This run uses the ASAP7 PDK with modified .lib files. The gates' delay, capacitance and power values were changed, so the results differ from those of the original ASAP7. The other PDK files (.lef, .gds, wire RC) are unchanged.

$ cat src/rtl/instr_encoder.sv
`default_nettype none
// ============================================================================
// Module   : instr_encoder
// Purpose  : Encodes LD/ADD/STO ops, queues them and issues each one as a
//            packed value/enable word for the ctrl decoder.
// Option   : INSTR_ENC_ILLEGAL_CHK_EN - drop op_code=3 and flag it on ill_err.
// Revision : 1.0 - initial release
// ============================================================================
module instr_encoder #(
  parameter int ADDRESS_BITS = 5,
  parameter int INSTR_BITS   = 3,
  parameter int DEPTH        = 4,
  parameter int HOLD_CYCLES  = 2,
  parameter int GAP_CYCLES   = 1
) (
  input  logic                                 clk,
  input  logic                                 rst,
  input  logic                                 op_valid,
  output logic                                 op_ready,
  input  logic [1:0]                           op_code,
  input  logic [ADDRESS_BITS-1:0]              op_addr,
  output logic [INSTR_BITS+ADDRESS_BITS-1:0]   value,
  output logic                                 enable,
  output logic                                 busy,
  output logic [7:0]                           issued_cnt
`ifdef INSTR_ENC_ILLEGAL_CHK_EN
  ,
  output logic                                 ill_err
`endif
);

  localparam int VALUE_BITS = INSTR_BITS + ADDRESS_BITS;
  localparam int PTR_W      = $clog2(DEPTH);
  localparam int MAX_CYC    = (HOLD_CYCLES > GAP_CYCLES) ? HOLD_CYCLES : GAP_CYCLES;
  // The counter only ever holds MAX_CYC-1 down to 0.
  localparam int CNT_W      = (MAX_CYC > 1) ? $clog2(MAX_CYC) : 1;

  localparam logic [CNT_W-1:0] HOLD_LOAD  = CNT_W'(HOLD_CYCLES - 1);
  localparam logic [CNT_W-1:0] GAP_LOAD   = CNT_W'(GAP_CYCLES - 1);
  localparam logic [PTR_W:0]   FULL_COUNT = (PTR_W + 1)'(DEPTH);

  typedef enum logic [1:0] {
    IDLE = 2'd0,
    HOLD = 2'd1,
    GAP  = 2'd2
  } state_t;

  logic [VALUE_BITS-1:0] mem [DEPTH];
  logic [PTR_W-1:0]      wr_ptr;
  logic [PTR_W-1:0]      rd_ptr;
  logic [PTR_W:0]        count;
  logic                  accept;
  logic                  push;
  logic                  pop;
  logic [INSTR_BITS-1:0] opc;
  logic [VALUE_BITS-1:0] enc_word;

  state_t                state;
  state_t                state_n;
  logic [CNT_W-1:0]      cyc_cnt;
  logic [CNT_W-1:0]      cyc_cnt_n;
  logic                  enable_n;
  logic [VALUE_BITS-1:0] value_n;
  logic                  issue_done;

  // One-hot opcode; op_code=3 maps to all-zero, the decoder's illegal case.
  always_comb begin
    opc = '0;
    case (op_code)
      2'd0:    opc = INSTR_BITS'(1);
      2'd1:    opc = INSTR_BITS'(2);
      2'd2:    opc = INSTR_BITS'(4);
      default: opc = '0;
    endcase
  end

  assign enc_word = {opc, op_addr};
  assign op_ready = (count != FULL_COUNT);
  assign accept   = op_valid && op_ready;

`ifdef INSTR_ENC_ILLEGAL_CHK_EN
  logic is_illegal;
  assign is_illegal = (op_code == 2'd3);
  assign push       = accept && !is_illegal;

  always_ff @(posedge clk or posedge rst) begin
    if (rst) begin
      ill_err <= 1'b0;
    end else if (accept && is_illegal) begin
      ill_err <= 1'b1;
    end
  end
`else
  assign push = accept;
`endif

  always_ff @(posedge clk) begin
    if (push) begin
      mem[wr_ptr] <= enc_word;
    end
  end

  always_ff @(posedge clk or posedge rst) begin
    if (rst) begin
      wr_ptr <= '0;
      rd_ptr <= '0;
      count  <= '0;
    end else begin
      if (push) begin
        wr_ptr <= wr_ptr + 1'b1;
      end
      if (pop) begin
        rd_ptr <= rd_ptr + 1'b1;
      end
      case ({push, pop})
        2'b10:   count <= count + 1'b1;
        2'b01:   count <= count - 1'b1;
        default: count <= count;
      endcase
    end
  end

  always_ff @(posedge clk or posedge rst) begin
    if (rst) begin
      state      <= IDLE;
      cyc_cnt    <= '0;
      enable     <= 1'b0;
      value      <= '0;
      issued_cnt <= 8'd0;
    end else begin
      state   <= state_n;
      cyc_cnt <= cyc_cnt_n;
      enable  <= enable_n;
      value   <= value_n;
      if (issue_done) begin
        issued_cnt <= issued_cnt + 8'd1;
      end
    end
  end

  // value is only reloaded on a pop, so it holds through HOLD and GAP.
  always_comb begin
    state_n    = state;
    cyc_cnt_n  = cyc_cnt;
    enable_n   = enable;
    value_n    = value;
    pop        = 1'b0;
    issue_done = 1'b0;
    case (state)
      IDLE: begin
        if (count != '0) begin
          pop       = 1'b1;
          value_n   = mem[rd_ptr];
          enable_n  = 1'b1;
          cyc_cnt_n = HOLD_LOAD;
          state_n   = HOLD;
        end
      end
      HOLD: begin
        if (cyc_cnt == '0) begin
          enable_n   = 1'b0;
          cyc_cnt_n  = GAP_LOAD;
          issue_done = 1'b1;
          state_n    = GAP;
        end else begin
          cyc_cnt_n = cyc_cnt - 1'b1;
        end
      end
      GAP: begin
        if (cyc_cnt == '0) begin
          state_n = IDLE;
        end else begin
          cyc_cnt_n = cyc_cnt - 1'b1;
        end
      end
      default: begin
        enable_n = 1'b0;
        state_n  = IDLE;
      end
    endcase
  end

  assign busy = (count != '0) || (state != IDLE);

endmodule
`default_nettype wire

$ cat config.mk
export PLATFORM = asap7
export DESIGN_NAME = instr_encoder
export DESIGN_NICKNAME = d
export VERILOG_FILES = /design/src/rtl/instr_encoder.sv
export SDC_FILE = /design/constraint.sdc
export NUM_CORES = 1
export LEC_CHECK = 0
export ABC_AREA = 1
export BC_NLDM_LIB_FILES = /design/modified/asap7sc7p5t_AO_RVT_FF_nldm_211120.lib /design/modified/asap7sc7p5t_INVBUF_RVT_FF_nldm_220122.lib /design/modified/asap7sc7p5t_OA_RVT_FF_nldm_211120.lib /design/modified/asap7sc7p5t_SIMPLE_RVT_FF_nldm_211120.lib /design/modified/asap7sc7p5t_SEQ_RVT_FF_nldm_220123.lib
export BUFFER_PORTS_ARGS = -buffer_cell BUFx2_ASAP7_75t_R
export CAP_MARGIN = 20
export CELL_PAD_IN_SITES_DETAIL_PLACEMENT = 1
export CELL_PAD_IN_SITES_GLOBAL_PLACEMENT = 2
export CORE_ASPECT_RATIO = 1.4
export CORE_MARGIN = 0.75
export CORE_UTILIZATION = 30
export CORNER = BC
export CTS_CLUSTER_SIZE = 10
export DETAILED_ROUTE_END_ITERATION = 7
export GPL_ROUTABILITY_DRIVEN = 0
export MAX_ROUTING_LAYER = M5
export PLACE_DENSITY = 0.65
export RECOVER_POWER = 50
export SKIP_LAST_GASP = 1
export SYNTH_ARGS = -nofsm -noshare
export SYNTH_HDL_FRONTEND = slang
export SYNTH_SLANG_ARGS = --single-unit
$ cat constraint.sdc
# times in ps, capacitances in fF
create_clock -name clk -period 345 [get_ports clk]
set_input_delay 34.5 -clock clk [delete_from_list [all_inputs] [get_ports clk]]
set_output_delay 34.5 -clock clk [all_outputs]
set_load 2 [all_outputs]
$ cat asap7_excerpts/config.mk
# Excerpt of asap7/config.mk
# The design's config.mk overrides what is set with ?=.
export DONT_USE_CELLS          = *x1p*_ASAP7* *xp*_ASAP7*
export DONT_USE_CELLS          += SDF* ICG*
export IO_PLACER_H             ?= M4
export IO_PLACER_V             ?= M5
export PLACE_DENSITY ?= 0.60
export MIN_ROUTING_LAYER       ?= M2
export MIN_CLK_ROUTING_LAYER   ?= M4
export MAX_ROUTING_LAYER       ?= M7
$ cat asap7_excerpts/tech.lef
# Excerpt of asap7/lef/asap7_tech_1x_201209.lef
LAYER M2
  TYPE ROUTING ;
  DIRECTION HORIZONTAL ;
  WIDTH 0.018 ;
  PITCH 0.045 0.036 ;
END M2
LAYER M3
  TYPE ROUTING ;
  DIRECTION VERTICAL ;
  PITCH 0.036 ;
  WIDTH 0.018 ;
END M3
LAYER M4
  TYPE ROUTING ;
  DIRECTION HORIZONTAL ;
  PITCH 0.048 ;
  WIDTH 0.024 ;
END M4
LAYER M5
  TYPE ROUTING ;
  DIRECTION VERTICAL ;
  PITCH 0.048 ;
  WIDTH 0.024 ;
END M5
LAYER M6
  TYPE ROUTING ;
  DIRECTION HORIZONTAL ;
  PITCH 0.064 ;
  WIDTH 0.032 ;
END M6
LAYER M7
  TYPE ROUTING ;
  DIRECTION VERTICAL ;
  PITCH 0.064 ;
  WIDTH 0.032 ;
  TYPE ROUTING ;
  DIRECTION VERTICAL ;
END M7
# Excerpt of asap7/lef/asap7sc7p5t_28_R_1x_220121a.lef
SITE asap7sc7p5t
  CLASS CORE ;
  SIZE 0.054 BY 0.270 ;
END asap7sc7p5t
$ cat asap7_excerpts/setRC.tcl
# Excerpt of asap7/setRC.tcl
# kohm/um and fF/um, for estimates until the routed wires are extracted.
set_layer_rc -layer M2 -resistance 4.62311E-02 -capacitance 1.84542E-01
set_layer_rc -layer M3 -resistance 3.63251E-02 -capacitance 1.53955E-01
set_layer_rc -layer M4 -resistance 2.03083E-02 -capacitance 1.89434E-01
set_layer_rc -layer M5 -resistance 1.93005E-02 -capacitance 1.71593E-01
set_layer_rc -layer M6 -resistance 1.18619E-02 -capacitance 1.76146E-01
set_layer_rc -layer M7 -resistance 1.25311E-02 -capacitance 1.47030E-01
set_wire_rc -signal -resistance 3.23151E-02 -capacitance 1.73323E-01
set_wire_rc -clock -resistance 5.13971E-02 -capacitance 1.44549E-01
$ cat asap7_excerpts/modified/cells.lib
/* Modified .lib (not the original ASAP7 values) */
/* Excerpt of the modified library that the flow read. Cells: for some kinds of gate, the type with
   the most total area after synthesis of run 1. It also covers part of the worst setup path after
   synthesis of run 1. Delay tables are given for some arcs of that path, cut to the rows and
   columns near its slews and loads. The other tables are samples, cut to their first index points.
   All files have the units and conditions of the first. Everything else is left out. */
/* /design/modified/asap7sc7p5t_AO_RVT_FF_nldm_211120.lib (modified) */
library (asap7sc7p5t_AO_RVT_FF_nldm_211120) {
  delay_model : table_lookup;
  capacitive_load_unit (1,ff);
  leakage_power_unit : "1pW";
  time_unit : "1ps";
  voltage_unit : "1V";
  input_threshold_pct_fall : 50;
  input_threshold_pct_rise : 50;
  nom_voltage : 0.77;
  output_threshold_pct_fall : 50;
  output_threshold_pct_rise : 50;
  slew_lower_threshold_pct_fall : 10;
  slew_lower_threshold_pct_rise : 10;
  slew_upper_threshold_pct_fall : 90;
  slew_upper_threshold_pct_rise : 90;
  lu_table_template (delay_template_7x7_x1) {
    variable_1 : input_net_transition;
    variable_2 : total_output_net_capacitance;
  }
  cell (AO21x1_ASAP7_75t_R) {
    area : 0.08748;
    leakage_power () {
      value : 94.3174;
    }
    pin (Y) {
      direction : output;
      function : "(A1 * A2) + (B)";
      timing () {
        related_pin : "A1";
        timing_sense : positive_unate;
        timing_type : combinational;
        cell_rise (delay_template_7x7_x1) {
          index_1 ("5, 10, 20");
          index_2 ("0.72, 1.44, 2.88");
          values ( \
            "8.98301, 10.6402, 13.6084", \
            "9.62264, 11.2825, 14.2468", \
            "10.6817, 12.3719, 15.3677" \
          );
        }
      }
    }
    pin (A1) {
      direction : input;
      capacitance : 0.564207;
    }
    pin (A2) {
      direction : input;
      capacitance : 0.577097;
    }
    pin (B) {
      direction : input;
      capacitance : 0.577361;
    }
  }
}
/* /design/modified/asap7sc7p5t_INVBUF_RVT_FF_nldm_220122.lib (modified) */
library (asap7sc7p5t_INVBUF_RVT_FF_nldm_211120) {
  lu_table_template (delay_template_7x7_x1) {
    variable_1 : input_net_transition;
    variable_2 : total_output_net_capacitance;
  }
  cell (BUFx2_ASAP7_75t_R) {
    area : 0.0729;
    pin (Y) {
      direction : output;
      function : "A";
      timing () {
        related_pin : "A";
        timing_sense : positive_unate;
        timing_type : combinational;
        cell_rise (delay_template_7x7_x1) {
          index_1 ("5, 10");
          index_2 ("1.44, 2.88, 5.76");
          values ( \
            "13.4747, 15.9031, 20.2092", \
            "15.0938, 17.516, 21.8248" \
          );
        }
      }
    }
    pin (A) {
      direction : input;
      capacitance : 0.571272;
    }
  }
  cell (BUFx6f_ASAP7_75t_R) {
    area : 0.1458;
    leakage_power () {
      value : 180.042;
    }
    pin (Y) {
      direction : output;
      function : "A";
    }
    pin (A) {
      direction : input;
      capacitance : 1.31983;
    }
  }
  cell (INVx1_ASAP7_75t_R) {
    area : 0.04374;
    leakage_power () {
      value : 28.0499;
    }
    pin (Y) {
      direction : output;
      function : "!A";
      timing () {
        related_pin : "A";
        timing_sense : negative_unate;
        timing_type : combinational;
        cell_fall (delay_template_7x7_x1) {
          index_1 ("10, 20, 40");
          index_2 ("2.88, 5.76");
          values ( \
            "8.07249, 12.762", \
            "10.1948, 15.0869", \
            "13.273, 19.3474" \
          );
        }
      }
    }
    pin (A) {
      direction : input;
      capacitance : 0.492276;
    }
  }
}
/* /design/modified/asap7sc7p5t_OA_RVT_FF_nldm_211120.lib (modified) */
library (asap7sc7p5t_OA_RVT_FF_nldm_211120) {
  lu_table_template (delay_template_7x7_x1) {
    variable_1 : input_net_transition;
    variable_2 : total_output_net_capacitance;
  }
  power_lut_template (power_template_7x7_x1) {
    variable_1 : input_transition_time;
    variable_2 : total_output_net_capacitance;
  }
  cell (OAI21x1_ASAP7_75t_R) {
    area : 0.11664;
    leakage_power () {
      value : 64.1022;
    }
    pin (Y) {
      direction : output;
      function : "(!A1 * !A2) + (!B)";
      timing () {
        related_pin : "A1";
        timing_sense : negative_unate;
        timing_type : combinational;
        cell_rise (delay_template_7x7_x1) {
          index_1 ("5, 10, 20");
          index_2 ("0.72, 1.44, 2.88");
          values ( \
            "4.57446, 5.72402, 7.9482", \
            "5.47771, 6.60924, 8.84022", \
            "6.98514, 8.3847, 10.7745" \
          );
        }
      }
      internal_power () {
        related_pin : "B";
        when : "(!A1 * A2)";
        rise_power (power_template_7x7_x1) {
          index_1 ("5, 10, 20");
          index_2 ("0.72, 1.44");
          values ( \
            "0.349698, 0.35646", \
            "0.341597, 0.345677", \
            "0.341694, 0.34479" \
          );
        }
      }
    }
    pin (A1) {
      direction : input;
      capacitance : 1.2516;
    }
    pin (A2) {
      direction : input;
      capacitance : 1.08971;
    }
    pin (B) {
      direction : input;
      capacitance : 1.39268;
    }
  }
}
/* /design/modified/asap7sc7p5t_SIMPLE_RVT_FF_nldm_211120.lib (modified) */
library (asap7sc7p5t_SIMPLE_RVT_FF_nldm_250407) {
  lu_table_template (delay_template_7x7) {
    variable_1 : input_net_transition;
    variable_2 : total_output_net_capacitance;
  }
  power_lut_template (power_template_7x7) {
    variable_1 : input_transition_time;
    variable_2 : total_output_net_capacitance;
  }
  cell (AND2x2_ASAP7_75t_R) {
    area : 0.08748;
    cell_leakage_power : 68.5421;
    leakage_power () {
      value : 68.5421;
    }
    pin (Y) {
      direction : output;
      function : "(A * B)";
      timing () {
        related_pin : "A";
        timing_sense : positive_unate;
        timing_type : combinational;
        cell_rise (delay_template_7x7) {
          index_1 ("5, 10");
          index_2 ("1.44, 2.88");
          values ( \
            "11.8744, 13.9077", \
            "12.667, 14.6983" \
          );
        }
      }
    }
    pin (A) {
      direction : input;
      capacitance : 0.412835;
    }
    pin (B) {
      direction : input;
      capacitance : 0.421218;
    }
  }
  cell (NAND2x1_ASAP7_75t_R) {
    area : 0.08748;
    cell_leakage_power : 89.0878;
    leakage_power () {
      value : 89.0878;
    }
    pin (Y) {
      direction : output;
      function : "(!A) + (!B)";
      timing () {
        related_pin : "A";
        timing_sense : negative_unate;
        timing_type : combinational;
        cell_rise (delay_template_7x7) {
          index_1 ("20, 40");
          index_2 ("1.44, 2.88, 5.76, 11.52");
          values ( \
            "9.25527, 11.8213, 16.6647, 26.2696", \
            "12.3307, 15.6742, 21.0987, 30.7037" \
          );
        }
      }
      internal_power () {
        related_pin : "B";
        rise_power (power_template_7x7) {
          index_1 ("5, 10, 20");
          index_2 ("0.72, 1.44, 2.88");
          values ( \
            "0.150215, 0.164234, 0.177061", \
            "0.137005, 0.149168, 0.163315", \
            "0.132335, 0.139611, 0.149373" \
          );
        }
      }
    }
    pin (A) {
      direction : input;
      capacitance : 0.938713;
    }
    pin (B) {
      direction : input;
      capacitance : 0.940078;
    }
  }
  cell (NOR2x1_ASAP7_75t_R) {
    area : 0.08748;
    cell_leakage_power : 29.3587;
    leakage_power () {
      value : 29.3587;
    }
    pin (Y) {
      direction : output;
      function : "(!A * !B)";
      timing () {
        related_pin : "A";
        timing_sense : negative_unate;
        timing_type : combinational;
        cell_rise (delay_template_7x7) {
          index_1 ("5, 10");
          index_2 ("0.72, 1.44, 2.88");
          values ( \
            "4.66781, 5.96741, 8.50925", \
            "5.50625, 6.84733, 9.40188" \
          );
        }
      }
    }
    pin (A) {
      direction : input;
      capacitance : 1.15481;
    }
    pin (B) {
      direction : input;
      capacitance : 1.17044;
    }
  }
  cell (OR2x2_ASAP7_75t_R) {
    area : 0.08748;
    cell_leakage_power : 131.363;
    leakage_power () {
      value : 131.363;
    }
    pin (Y) {
      direction : output;
      function : "(A) + (B)";
      timing () {
        related_pin : "B";
        timing_sense : positive_unate;
        timing_type : combinational;
        cell_rise (delay_template_7x7) {
          index_1 ("5, 10, 20");
          index_2 ("1.44, 2.88, 5.76");
          values ( \
            "14.7403, 17.3019, 21.8149", \
            "16.3969, 18.9536, 23.4722", \
            "19.423, 21.9768, 26.4978" \
          );
        }
      }
    }
    pin (A) {
      direction : input;
      capacitance : 0.430589;
    }
    pin (B) {
      direction : input;
      capacitance : 0.429032;
    }
  }
  cell (TIEHIx1_ASAP7_75t_R) {
    area : 0.04374;
    cell_leakage_power : 1.00322;
    leakage_power () {
      value : 1.00322;
    }
    pin (H) {
      direction : output;
      function : "1";
    }
  }
  cell (XOR2x2_ASAP7_75t_R) {
    area : 0.16038;
    cell_leakage_power : 195.573;
    leakage_power () {
      value : 195.573;
    }
    pin (Y) {
      direction : output;
      function : "(A * !B) + (!A * B)";
      timing () {
        related_pin : "A";
        timing_sense : non_unate;
        timing_type : combinational;
        cell_rise (delay_template_7x7) {
          index_1 ("5, 10");
          index_2 ("1.44, 2.88, 5.76");
          values ( \
            "15.2561, 16.9635, 19.87", \
            "16.2252, 17.9353, 20.8413" \
          );
        }
      }
    }
    pin (A) {
      direction : input;
      capacitance : 0.776744;
    }
    pin (B) {
      direction : input;
      capacitance : 0.843757;
    }
  }
}
/* /design/modified/asap7sc7p5t_SEQ_RVT_FF_nldm_220123.lib (modified) */
library (asap7sc7p5t_SEQ_RVT_FF_nldm_220123) {
  lu_table_template (delay_template_7x7) {
    variable_1 : input_net_transition;
    variable_2 : total_output_net_capacitance;
  }
  power_lut_template (passive_power_template_7x1) {
    variable_1 : input_transition_time;
  }
  cell (DFFASRHQNx1_ASAP7_75t_R) {
    area : 0.37908;
    leakage_power () {
      value : 238.339;
    }
    pin (QN) {
      direction : output;
      function : "IQN";
      timing () {
        related_pin : "CLK";
        timing_sense : non_unate;
        timing_type : rising_edge;
        cell_fall (delay_template_7x7) {
          index_1 ("5, 10");
          index_2 ("2.88, 5.76");
          values ( \
            "43.9512, 53.0065", \
            "45.3968, 54.4494" \
          );
        }
      }
    }
    pin (CLK) {
      direction : input;
      capacitance : 0.467931;
      internal_power () {
        when : "(!D * !RESETN * !SETN * !QN)";
        rise_power (passive_power_template_7x1) {
          index_1 ("5, 10");
          values ( \
            "0.183975, 0.181313" \
          );
        }
      }
    }
    pin (D) {
      direction : input;
      capacitance : 0.579789;
    }
    pin (RESETN) {
      direction : input;
      capacitance : 0.746705;
    }
    pin (SETN) {
      direction : input;
      capacitance : 1.08295;
    }
    ff (IQN,IQNN) {
      clear : "!SETN";
      clocked_on : "CLK";
      next_state : "!D";
      preset : "!RESETN";
    }
  }
}
Results with the modified .lib:
-- Word-level counts from Yosys, hierarchy flattened
Memory sizes are Yosys's and may differ from the RTL's. A register that Yosys moved wholly into a read port is not among the register bits.
Cells that the tools add are included.
- add/sub/neg operators: 6
- equality and inequality tests: 10
- mux-type cells: 17
- bitwise operators: 1
- reduce and logical (&&, ||, !) cells: 13
- operators with widths (cell ; count):
    $mux W1 ; 9
    $pmux W3 S3 ; 1
    $add A8 B1 Y8 const B ; 1
    $eq A2 B1 Y1 const B ; 3
    $eq A2 B2 Y1 const B ; 3
    $mux W2 ; 3
    $ne A2 B2 Y1 const B ; 3
    $pmux W2 S3 ; 1
    $pmux W3 S2 ; 1
    $reduce_and A3 Y1 ; 2
    $reduce_bool A2 Y1 ; 3
    $add A2 B1 Y2 const B ; 2
    $logic_not A2 Y1 ; 2
    $reduce_and A2 Y1 ; 2
    $add A3 B1 Y3 const B ; 1
    $ne A3 B3 Y1 const B ; 1
    $pmux W1 S3 ; 1
    $reduce_bool A3 Y1 ; 1
    $sub A3 B1 Y3 const B ; 1
    $pmux W1 S2 ; 1
    $reduce_or A2 Y1 ; 1
    $logic_and A1 B1 Y1 ; 1
    $logic_or A1 B1 Y1 ; 1
    $not A1 Y1 ; 1
    $sub A1 B1 Y1 const B ; 1
- register bits after elaboration: 19
- memory bits (writable): 32
- output and inout port bits: 19
- memories kept: 1
- memory list (name ; depth ; width ; rd ports ; clocked after Yosys merged registers in ; write ports ; line ; source):
    mem ; 4 ; 8 ; 1 ; 1 ; 1 ; 48 ; logic [VALUE_BITS-1:0] mem [DEPTH];

-- Longest topological paths before layout
Gate-level depths: netlist of run 1.
- word-level depth: 5
- gate-level depth with buffers: 8

-- Worst setup path after synthesis of run 1
No wires, ideal clock.
- path kind: register -> output
- start point: reg count[0]
- end point: out busy
- arrival: 104.0 ps
- required time: 310.5 ps
- setup slack: 206.5 ps
- stages on the path, launching flop included: 6
- path through: DFFASRHQNx1 -> NAND2x1 -> INVx1 -> NAND2x1 -> OR2x2 -> BUFx2
- word-level cells in the longest chain between the ends: 2
- RTL lines (what ; line ; source):
    from (decl) ; 51 ; logic [PTR_W:0] count;
    from (signal assigned) ; 116 ; 2'b10: count <= count + 1'b1;
    from (signal assigned) ; 117 ; 2'b01: count <= count - 1'b1;
    from (signal assigned) ; 118 ; default: count <= count;
    $reduce_bool A3 Y1 ; 183 ; assign busy = (count != '0) || (state != IDLE);
    $logic_or A1 B1 Y1 ; 183 ;
    to (decl) ; 24 ; output logic busy,
Every way passes these cells.

-- Final worst setup path of run 1
Ends and elaborated chain as after synthesis.

-- Use of the excerpt's cells after synthesis of run 1
- cells by type (library cell ; count ; area (µm²)):
    DFFASRHQNx1 ; 27 ; 10.235
    OAI21x1 ; 39 ; 4.549
    NAND2x1 ; 50 ; 4.374
    NOR2x1 ; 38 ; 3.324
    INVx1 ; 57 ; 2.493
    XOR2x2 ; 11 ; 1.764
    AO21x1 ; 15 ; 1.312
    BUFx6f ; 3 ; 0.437
    BUFx2 ; 3 ; 0.219
    AND2x2 ; 1 ; 0.087
    OR2x2 ; 1 ; 0.087
    TIEHIx1 ; 1 ; 0.044
    other types (12) ; 80 ; 14.974
    all cells ; 326 ; 43.900

-- Slew, load and delay along the worst setup path after synthesis of run 1
No wires, ideal clock.
- path kind: register -> output
- clock arrival at the launching flip-flop: 0.0 ps
- arc by arc (library cell ; pins ; edge in and out ; slew at the input (ps) ; load capacitance (fF) ; cell delay (ps) ; output arrival (ps)):
    DFFASRHQNx1 ; CLK -> QN ; rise -> fall ; 0.0 ; 2.90 ; 42.6 ; 42.6
    NAND2x1 ; A -> Y ; fall -> rise ; 25.3 ; 3.21 ; 13.4 ; 56.0
    INVx1 ; A -> Y ; rise -> fall ; 17.2 ; 4.04 ; 11.5 ; 67.5
    NAND2x1 ; B -> Y ; fall -> rise ; 16.2 ; 1.37 ; 7.2 ; 74.8
    OR2x2 ; B -> Y ; rise -> rise ; 8.7 ; 0.57 ; 14.4 ; 89.2
    BUFx2 ; A -> Y ; rise -> rise ; 6.0 ; 2.00 ; 14.8 ; 104.0
- arrival: 104.0 ps
- required time: 310.5 ps
- setup slack: 206.5 ps

Results with the modified .lib:
==> results of run 1 <==
[state kept, by name, summed over array words and instances, names as in the netlist]
signal and count:
count 3, cyc_cnt 1, enable 1, issued_cnt 8
mem 32, rd_ptr 2, state 2, value 8
wr_ptr 2
[final cells by class]
cell class	count	area, um2
tie cells	27	1.181
flip-flops and latches	59	19.57
clock buffers	11	1.094
well taps	104	3.033
repair buffers	34	2.493
clock inverters	5	0.2479
inverters	57	2.493
multi-input cells	196	20.00
fillers	860	93.18
[routing by layer]
layer	part of all wire, %	track usage, %
M7	0	-
M4	3.5	1.459
M2	41	11.17
M5	4.6	2.700
M3	50	11.04
M6	0	-
[worst register-to-register path, stage by stage, from the launching register on]
cell	delay [ps]
DFFASRHQNx1_ASAP7_75t_R	37
BUFx3_ASAP7_75t_R	36
INVx1_ASAP7_75t_R	39
NOR2x1_ASAP7_75t_R	14
OA21x2_ASAP7_75t_R	10
OAI21x1_ASAP7_75t_R	5
OAI21x1_ASAP7_75t_R	4
[per-stage QoR]
stage	setup WS, ps	instances	util [%]	total power, mW	cell area (um2)
after global routing	142.7	493	34.97	1.108	50.11
after detailed placement	188.3	472	33.98	0.9401	48.70
after CTS	146.8	493	35.18	1.068	50.40
after floorplan	206.5	352	-	0.8757	45.04
final	150.1	493	34.97	1.043	50.11
after global placement	189.0	472	33.98	0.9344	48.70
[cell usage in the layout, fill, tap and decap left out, types with 2 or more instances in the layout]
cell type                 n
NAND2x1_ASAP7_75t_R      54
XOR2x2_ASAP7_75t_R       11
BUFx4_ASAP7_75t_R        10
INVx1_ASAP7_75t_R        61
AOI21x1_ASAP7_75t_R       7
XNOR2x2_ASAP7_75t_R       2
AO21x1_ASAP7_75t_R       15
DFFASRHQNx1_ASAP7_75t_R  27
BUFx2_ASAP7_75t_R        34
OAI21x1_ASAP7_75t_R      39
DFFHQNx1_ASAP7_75t_R     32
OA21x2_ASAP7_75t_R       22
NOR2x1_ASAP7_75t_R       39
NAND3x1_ASAP7_75t_R       3
TIEHIx1_ASAP7_75t_R      27
[worst max-delay path by stage]
stage          slack, ps      start  endpoint  cells after the start
3_5_place_dp         188  rd_ptr[1]  value[5]                      6
4_1_cts              147   count[0]      busy                      5
5_1_grt              143   count[0]      busy                      5
2_1_floorplan        207   count[0]      busy                      5
3_3_place_gp         189  rd_ptr[1]  value[1]                      6
6_report             150   count[0]      busy                      5
[power groups by stage]
| stage | logic, mW | registers [mW] | clock network [mW] |
|---|---|---|---|
| after floorplan | 0.546 | 0.330 | 0 |
| after global placement | 0.579 | 0.355 | 0 |
| after detailed placement | 0.585 | 0.355 | 0 |
| after CTS | 0.589 | 0.350 | 0.129 |
| after global routing | 0.615 | 0.356 | 0.137 |
| final | 0.573 | 0.346 | 0.124 |
[logic make-up (layout without fill, tap and decap cells)]
group	Yosys count	after routing	synth area share, %
buf+inv	70	107	9.100
xor+xnor	13	13	4.749
other cells	1	27	0.09963
flops	59	59	44.57
compound gates	84	84	20.59
simple gates	99	99	20.89
==> results.md, run 1 <==
STA:
- The setup TNS is 0 ps.
- The slew at the pin closest to its max-slew limit is about 120 ps.
- The worst hold slack is approximately 5 ps.
- The maximum operating frequency is 5131 MHz.
- The clock arrives with ~3 ps of skew.
- Setup violations remaining at the end of the flow were counted as 0.
- The number of max-slew violations in the final report came to 0.
- The count of final hold-check violations came to 0.
- The relative slew slack is 62.69%.
- Setup repair after global routing left no endpoint under its margin.
- The post-route minimum period is approximately 190 ps.
- In the finished design, the share of the clock period the worst path needs comes to 56.49%.

Synth:
- The commonest cells after synthesis are INVx1_ASAP7_75t_R (57), NAND2x1_ASAP7_75t_R (50), OAI21x1_ASAP7_75t_R (39), NOR2x1_ASAP7_75t_R (38), DFFHQNx1_ASAP7_75t_R (32).
- The count of cell types in the netlist is 24.
- The async set-reset flop share out of synthesis is between 40 and 50%.
- Sorting the synthesized cells by area gives the leading types as DFFASRHQNx1_ASAP7_75t_R (23%), DFFHQNx1_ASAP7_75t_R (21%), OAI21x1_ASAP7_75t_R (10%).
- The sequential area share after synthesis is approximately 45%.
- The number of warnings issued by yosys is 1.
- The share of Yosys cell area claimed by the top area cell type is between 20% and 30%.
- The cell count after synthesis is ~330.
- The prevailing post-synth register cell is DFFHQNx1_ASAP7_75t_R.
- The post-synthesis cell type with the largest combined area is DFFASRHQNx1_ASAP7_75t_R.
- The cell with the most instances after synthesis is INVx1_ASAP7_75t_R.
- Summing every instance area after synthesis gives approximately 44 um2.
- Counting flops and latches in the post-synthesis netlist gives between 50 and 60.
- The post-synthesis area per instance is ~0.13 um2.

Critical path:
- The highest fanout seen on the critical path is 4.
- STA classifies the critical path startpoint as a flop.
- The startpoint-to-endpoint class of the critical path is flop to primary output.
- In this run the critical register-to-register path is captured at value[7].
- Setup slack on the worst reg-to-reg path comes out at about 190 ps.
- Walking the worst path, the cells encountered are NAND2x1, INVx1, NAND2x1, OR2x2, BUFx2.
- At the worst endpoint, the required time is 311 ps.
- The number of buffers and inverters on the critical path is 2.
- Broken down by cell family, the worst path's largest delay share belongs to flip-flops.
- STA classifies the critical path endpoint as a primary output.
- The slowest stage of the critical path belongs to the cell DFFASRHQNx1_ASAP7_75t_R.
- In this design, the stage delay of the slowest critical-path cell is approximately 47 ps.
- The worst register-to-register path begins at rd_ptr[1].
- By instance count, the cell type seen most on the critical path is NAND2x1_ASAP7_75t_R.
- The number of cells on the worst reg-to-reg path is 6.
- The data arrival at the endpoint of the critical path is 160 ps.

Power and ir drop:
- Dividing total power by cell area gives a power density of about 21000 nW/um2.
- The switching fraction of total power is a little over half.
- The share of total power dissipated in sequential elements is 33.1%.
- The leakage power total is approximately 25 nW.
- The maximum ir drop on the vdd rail is roughly 7400 uV.
- The design internal power is between 400 and 500 uW.
- In this run, the clock network consumes between 10% and 20% of the power.
- The net switching power of the design is approximately 560 uW.
- The part of the total power dissipated in combinational logic is between 50% and 60%.

GRT:
- The overall overflow remaining after global route is 0.
- The wire length of the first global-routing pass is about 1.2 mm.
- The via count of the first global-routing pass is roughly 2600.
- The largest net degree at the start of global routing is 28.
- Across every metal layer, demand over resource in global routing totals 7.025%.

Die:
- The die covers about 190 um2.
- The initial standard-cell utilization of the core is slightly above 30%.
- The floorplan step set the die width to 11.72 um.
- The area of the core is 143.3 um2.
- The die is approximately 16 um tall.
- The floorplan has 52 rows.
- The total I/O pin count is 29.

Placement:
- The half-perimeter wire length after placement is between 500 and 600 um.
- In this run the tool buffered the top-level ports with 28 buffer cells.

Clock tree:
- The clock insertion delay at the later pin of the skew report is approximately 47 ps.
- After clock tree synthesis, the setup repair step added 0 buffers.
- In this run, post-CTS hold repair placed 5 buffers.
- Clock-pin slew was measured on the worst setup and hold paths at ~15 ps.
- The tree built by TritonCTS fans out to about 60 sinks.
- The total of cells resized after clock tree synthesis is 0.
- In this run the deepest clock path goes through 2 buffers.
- The cell chosen for the clock root is BUFx4_ASAP7_75t_R.
- TritonCTS built the clock tree.
- The number of CTS-inserted buffers is 9.
- The H-tree depth is 3.

Route:
- The first TritonRoute pass finished after 2 iterations.
- Dividing the detail-routed wire length by the instance count gives around 1.5 um.
- Summed over all layers, the routed wires come to between 700 and 800 um.
- In this run the remaining antenna-violating nets after routing total 0.
- After detailed routing, the number of remaining DRC violations is 0.
- The routed length on M3 is 376 um.
- The number of vias in the routed layout is about 2600.
- The first-iteration detailed-routing DRC count is 22.
- The routed design uses ~26 um of M4 wire.
- In the routed layout, each cell is associated on average with a via count of roughly 5.2.
- The wire length on M2 is between 300 and 400 um.

Min path:
- The cell depth of the worst min-delay path is 3.
- The path with the worst hold slack has its endpoint at mem[2][7].
- The critical hold path startpoint is op_code[1].
- The path class of the lowest-slack min-delay path is primary input to flop.

Finish:
- The antenna diode instance count is 0.
- The number of nets at the end of the flow is between 300 and 400.
- The fraction of layout cells with a size suffix above 1 is between 20% and 30%.
- The growth of design area from synthesis to finish is 14.15%.

Run:
- The tool flagged a number of max-cap violations equal to 0.

Outcome:
- The flow ran to the end, and the final reports show no timing, DRC or antenna violations.
Power figures use the tool's default switching activity.
==> run 2, diff against run 1 <==
clock period = 185 ps   (was 345 ps; I/O delays follow)
Results with the modified .lib:
==> run 2 against run 1 <==
  * Total power grew 93%
  * Via count up 3.8%
  * Global-route usage hardly changed
  * Combinational power rose by 97%
  * Sequential cell count stayed put
  * First-iteration DRC count is 32% higher
  * Clock skew increased by 0.20 ps
  * Routed wire length grew 0.67%
  * Sequential share of layout area down 1.3 points
  * Sequential power grew 82%
  * Critical path type unchanged
  * Largest cell class unchanged
==> results.md, run 2 (synthesis gave the netlist of run 1 again) <==
Route:
- The routed length on M3 is 385 um (+2.4%).
- The total iterations of the first detailed-routing run is 4 (+2).
- The post-detailed-routing wire length is 750 um (+0.67%).
- The number of routed nets with antenna violations is 0 (unchanged).
- The first-iteration detailed-routing DRC count is 29 (+32%).
- The wire length per cell is 1.468 um (-2.9%).
- The number of remaining DRC errors is 0 (unchanged).
- The ratio of routed vias to standard cells is 5.239 (+0.10%).
- The number of vias in the routed layout is 2677 (+3.8%).
- The M4 routed wirelength is 21 um (-19%).
- The wire length on M2 is 315 um (+2.6%).

Critical path:
- The worst setup path is launched from a flop.
- The endpoint required time on the critical path is 167 ps (-144 ps).
- The startpoint-to-endpoint class of the critical path is flop to primary output.
- The data arrival at the endpoint of the critical path is 156 ps (-5 ps).
- The highest fanout seen on the critical path was 4 (unchanged).
- The type of element capturing the critical path is a primary output.

Clock tree:
- The CTS tree is built.
- The cell chosen for the clock root is BUFx4_ASAP7_75t_R.
- The clock net sink count is 59 (unchanged).
- The total of cells resized after clock tree synthesis is 0 (unchanged).
- The clock insertion delay at the later pin of the skew report is 48 ps (about the same).
- The number of CTS-inserted buffers was 9 (unchanged).
- The maximum count of clock buffers along a single path is 2 (unchanged).
- The H-tree depth is 3 (unchanged).
- The clock slew seen by the registers of the worst setup and hold paths came to 16 ps (about the same).

Finish:
- The antenna diode instance count is 0 (unchanged).
- The library cell used most frequently in the layout, excluding fill and tap cells, is INVx1_ASAP7_75t_R.
- The number of flip-flops under the largest register name is 32 (unchanged).
- Ranked by flip-flop count, first place goes to mem.
- In the layout the commonest cells are INVx1_ASAP7_75t_R (58), NAND2x1_ASAP7_75t_R (52), BUFx2_ASAP7_75t_R (47).
- In the final layout, the registers with the most flip-flops are mem x32, issued_cnt x8, value x8.
- The fraction of layout cells with a size suffix above 1 is 26.54% (+4.9 points).
- From synthesis to final layout, the design area changed by 18.20%.
- The design area came to 51.89 um2 (+3.5%).
- The number of nets at the end of the flow is 412 (+4.6%).

STA:
- Setup repair after global routing left no endpoint under its margin.
- The slew at the pin closest to its max-slew limit is 120.1 ps (+0.6957 ps).
- The maximum operating frequency is 5746 MHz.
- The setup TNS was 0 ps (unchanged).
- The count of final setup violators came to 0 (unchanged).
- After layout, the worst path uses 94.08% of the clock period.
- For the finished layout, the period the worst path requires is roughly 170 ps.
- The relative slew slack came to 62.47% (-0.22 points).
- The number of max-slew violations in the final report came to 0 (unchanged).
- The setup skew after layout is 3.229 ps (+0.1972 ps).
- The count of final hold-check violations is 0 (unchanged).

GRT:
- The largest net degree at the start of global routing is 28 (unchanged).
- The wire length of the first global-routing pass came to 1.230 mm (-0.16%).
- The overall fraction of global-route tracks in use was 6.993% (-0.032 points).
- The via count of the first global-routing pass came to 2641 (+1.3%).
- The overall overflow remaining after global route was 0 (unchanged).

Power and ir drop:
- The leakage power total is 26.45 nW (+4.1%).
- The power per cell area is 38720 nW/um2 (+86%).
- The maximum ir drop on the vdd rail is 9470 uV (+28%).

Run:
- The max-capacitance violation count is 0 (unchanged).

Die:
- The die extent in y is 15.81 um (unchanged).
- The chip width is 11.72 um (unchanged).
- The area of the core is 143.3 um2 (unchanged).
- The total I/O pin count was 29 (unchanged).
- The number of placement rows was 52 (unchanged).
- The floorplan die area is 185.4 um2 (unchanged).
- The initial standard-cell utilization of the core is 30.64% (unchanged).

Placement:
- The half-perimeter wire length after placement is 536 um (-3.4%).
- The cell area after placement is 48.78 um2 (+0.18%).
- The number of port buffers is 28 (unchanged).

Min path:
- The worst hold path belongs to the class primary input to flop.

Outcome:
- The flow ran to the end, and the final reports show no timing, DRC or antenna violations.
## run 2: what timing repair did
item | CTS | global route
setup buffers | 0 | 6
endpoints found under the hold margin | 45 | 0
setup endpoints to repair | 0 | 1
hold buffers | 16 | 0
## run 2: path summary, 6_finish.rpt
kind	start	end	slack, ps	depth (start not counted)
min in group asynchronous	rst	issued_cnt[7]	10	3
max in group asynchronous	rst	rd_ptr[1]	152	3
worst max register to register	count[2]	count[0]	36	4
worst min-delay path	op_code[1]	mem[2][5]	2	5
worst min register to register	value[7]	value[7]	33	1
worst max-delay path	count[1]	busy	11	5
## run 2: routing by layer
metal	track usage [%]	share of wire (%)	up-vias
M1	-	-	1124
M2	11.32	42	1474
M3	11.11	51	51
M4	1.437	2.8	28
M5	2.320	3.6	0
M6	-	0	0
M7	-	0	-
## run 2: area by class of cell
class                      instances  area, um2
clock buffer                      13      1.356
clock inverter                     3     0.1895
fill                             876      91.40
inverter                          57      2.493
multi-input combinational        196      20.18
sequential                        59      19.57
tap                              104      3.033
tie                               27      1.181
timing repair buffer              52      3.893
## run 2: critical path, cell delays in order (launching register included)
cell and delay [ps]:
DFFASRHQNx1_ASAP7_75t_R 46, NAND2x1_ASAP7_75t_R 11, INVx1_ASAP7_75t_R 11, NAND2x1_ASAP7_75t_R 8
OR2x2_ASAP7_75t_R 15, BUFx2_ASAP7_75t_R 15
## run 2: report_power, final
part,switching [mW],internal [mW]
clock,0.164,0.0906
sequential,0.164,0.465
combinational,0.740,0.387
total,1.07,0.942
## run 2: metrics by stage
step	total power [mW]	utilization (%)	hold slack (ps)	instances	setup WS [ps]
floorplan	1.633	-	18.59	352	53.02
global placement	1.749	34.05	32.41	473	38.48
detailed placement	1.760	34.05	32.51	473	36.76
CTS	2.024	35.94	1.209	505	1.885
global route	2.128	36.21	0.2997	511	2.814
finish	2.009	36.21	2.445	511	10.96
==> run 3, diff against run 2 <==
CORE_ASPECT_RATIO = unset   (was 1.4)
REMOVE_ABC_BUFFERS = 1   (was unset)
Results with the modified .lib:
==> run 3 against run 2 <==
  * The flow now finishes with violations (negative hold slack)
  * Sequential cell count unchanged
  * Maximum frequency fell by 0.36%
  * Utilization is 0.36 points lower
  * Largest power group unchanged
==> results.md, run 3 (synthesis gave the netlist of run 1 again) <==
Outcome:
- The flow ran to the end, but the final reports show violations.
- The checks that failed: negative hold slack.

Finish:
- In the layout the commonest cells are INVx1_ASAP7_75t_R (61), NAND2x1_ASAP7_75t_R (53), BUFx2_ASAP7_75t_R (46).
- The largest registers in the layout are mem x32, issued_cnt x8, value x8.
- The register cell area after layout was 19.57 um2 (unchanged).
- The antenna diode instance count came to 0 (unchanged).
- The area taken by multi-input logic gates came to 20.06 um2 (-0.58%).
- The leading cell type in the layout, fill and taps excluded is INVx1_ASAP7_75t_R.
- The number of nets at the end of the flow came to 414 (+0.49%).
- The number of flip-flops under the largest register name came to 32 (unchanged).
- The fraction of layout cells with a size suffix above 1 is 25.67% (-0.86 points).
- The design area was 51.29 um2 (-1.2%).
- More flip-flops sit in one register than any other, and that register is mem.
- The count of filler cells inserted in the layout is 879 (+0.34%).
- The growth of design area from synthesis to finish is 16.84%.

Route:
- The wire length on M2 came to 358 um (+14%).
- The post-detailed-routing wire length was 783 um (+4.4%).
- The total iterations of the first detailed-routing run came to 3 (-1).
- The ratio of routed vias to standard cells came to 5.509 (+5.2%).
- The routed length on M3 is 367 um (-4.7%).
- The number of vias in the routed layout is 2738 (+2.3%).
- The number of routed nets with antenna violations was 0 (unchanged).
- The number of remaining DRC errors came to 0 (unchanged).
- The M4 routed wirelength is 34 um (+62%).
- The first-iteration detailed-routing DRC count is 15 (-48%).
- The wire length per cell is 1.575 um (+7.3%).
- The uppermost layer routed is M5.

Clock tree:
- The cell chosen for the clock root is BUFx4_ASAP7_75t_R.
- The clock insertion delay at the later pin of the skew report is 49 ps (about the same).
- The clock net sink count was 59 (unchanged).
- The number of CTS-inserted buffers is 9 (unchanged).
- TritonCTS built the clock tree.
- The H-tree depth came to 3 (unchanged).
- The clock slew seen by the registers of the worst setup and hold paths is 15 ps (about the same).
- The total of cells resized after clock tree synthesis is 0 (unchanged).
- The maximum count of clock buffers along a single path came to 2 (unchanged).

Die:
- The number of placement rows is 44 (-15%).
- The total I/O pin count was 29 (unchanged).
- The initial standard-cell utilization of the core is 30.69% (+0.050 points).
- The area of the core came to 143.1 um2 (-0.16%).
- The chip width is 13.60 um (+16%).
- The die extent in y came to 13.60 um (-14%).
- The floorplan die area was 184.9 um2 (-0.28%).

STA:
- The count of final hold-check violations is 3 (+3).
- Setup repair after global routing left no endpoint under its margin.
- The slew at the pin closest to its max-slew limit was 122.5 ps (+2.366 ps).
- The post-route minimum period is 174.7 ps (+0.6209 ps).
- The final worst slack is 10.34 ps (-0.6209 ps).
- The maximum operating frequency is 5725 MHz (-0.36%).
- The count of final setup violators was 0 (unchanged).
- The worst hold slack is -0.7208 ps (-3.166 ps).
- The relative slew slack is 61.73% (-0.74 points).
- The fraction of the cycle the final worst path needs is 94.41% (+0.34 points).
- The setup skew after layout is 2.829 ps (-0.4002 ps).
- The number of max-slew violations in the final report was 0 (unchanged).

Critical path:
- The setup slack of the worst register-to-register path is 25 ps (-11 ps).
- The worst setup path is of the flop to primary output kind.
- The highest fanout seen on the critical path is 4 (unchanged).
- The data arrival at the endpoint of the critical path was 156 ps (about the same).
- The number of cells on the worst reg-to-reg path came to 7 (+3).
- The worst setup path is launched from a flop.
- The critical path ends at busy.
- The worst register-to-register path ends at mem[3][2].
- The critical path startpoint is count[1].
- The type of element capturing the critical path is a primary output.
- The endpoint required time on the critical path is 167 ps (about the same).
- The worst register-to-register path begins at count[1].

GRT:
- The overall overflow remaining after global route is 0 (unchanged).
- The largest net degree at the start of global routing is 28 (unchanged).
- The via count of the first global-routing pass is 2762 (+4.6%).
- The wire length of the first global-routing pass was 1.300 mm (+5.7%).
- The overall fraction of global-route tracks in use is 7.646% (+0.65 points).

Placement:
- The cell area after placement is 48.41 um2 (-0.78%).
- The half-perimeter wire length after placement is 530.5 um (-1.0%).
- The number of port buffers was 28 (unchanged).
- The pre-CTS setup slack was 37.09 ps (+0.3326 ps).

Power and ir drop:
- The power per cell area was 38840 nW/um2 (+0.32%).
- The leakage power total is 26.26 nW (-0.72%).
- The maximum ir drop on the vdd rail is 4660 uV (-51%).

Run:
- The max-capacitance violation count is 0 (unchanged).

Min path:
- The path class of the lowest-slack min-delay path is primary input to async pin.
==> run 3: per-stage QoR <==
stage | total power, mW | util, % | setup TNS [ps] | instances
after floorplan | 1.581 | - | -2.136 | 339
after global placement | 1.754 | 33.84 | 0 | 458
after detailed placement | 1.762 | 33.84 | 0 | 458
after CTS | 2.012 | 35.61 | 0 | 490
after global routing | 2.122 | 35.85 | 0 | 497
final | 1.992 | 35.85 | 0 | 497
==> run 3: layer usage <==
layer  global-route usage (%)  vias to the layer above
M2                      13.24                     1527
M4                      2.428                       28
M1                          -                     1128
M5                      2.149                        0
M3                      11.01                       55
M7                          -                        -
M6                          -                        0
==> run 3: final cells by class <==
type | count | area share [%]
Clock inverter | 5 | 0.4548
Multi-Input combinational cell | 196 | 39.11
Inverter | 57 | 4.861
Sequential cell | 59 | 38.15
Tap cell | 88 | 5.003
Timing Repair Buffer | 54 | 7.902
Clock buffer | 11 | 2.217
Tie cell | 27 | 2.302
==> run 3: worst min-delay path by stage <==
stage	start	to	slack, ps	cells after the start
after floorplan	op_addr[3]	mem[0][3]	19	2
after global placement	op_addr[1]	mem[3][1]	32	2
after detailed placement	op_addr[4]	mem[1][4]	32	2
after CTS	op_valid	wr_ptr[0]	0.4	4
after global routing	op_code[1]	mem[2][5]	0.6	5
final	rst	issued_cnt[7]	-0.7	2
==> run 3: power by group <==
part           internal (mW)  total [mW]  switching (mW)  leakage (nW)
clock                 0.0776       0.240           0.162         0.669
sequential             0.465       0.627           0.162          9.98
combinational          0.388        1.13           0.738          15.6
total                  0.930        1.99            1.06          26.3
==> run 3: what timing repair did <==
action,4_1_cts,5_1_grt
endpoints found under the setup margin,0,1
setup buffers,0,6
hold buffers,16,1
endpoints found under the hold margin,37,1
==> run 3: critical path, stage by stage (launching register included) <==
cell	delay (ps)
DFFASRHQNx1_ASAP7_75t_R	45
NAND2x1_ASAP7_75t_R	12
INVx1_ASAP7_75t_R	11
NAND2x1_ASAP7_75t_R	8
OR2x2_ASAP7_75t_R	15
BUFx2_ASAP7_75t_R	15
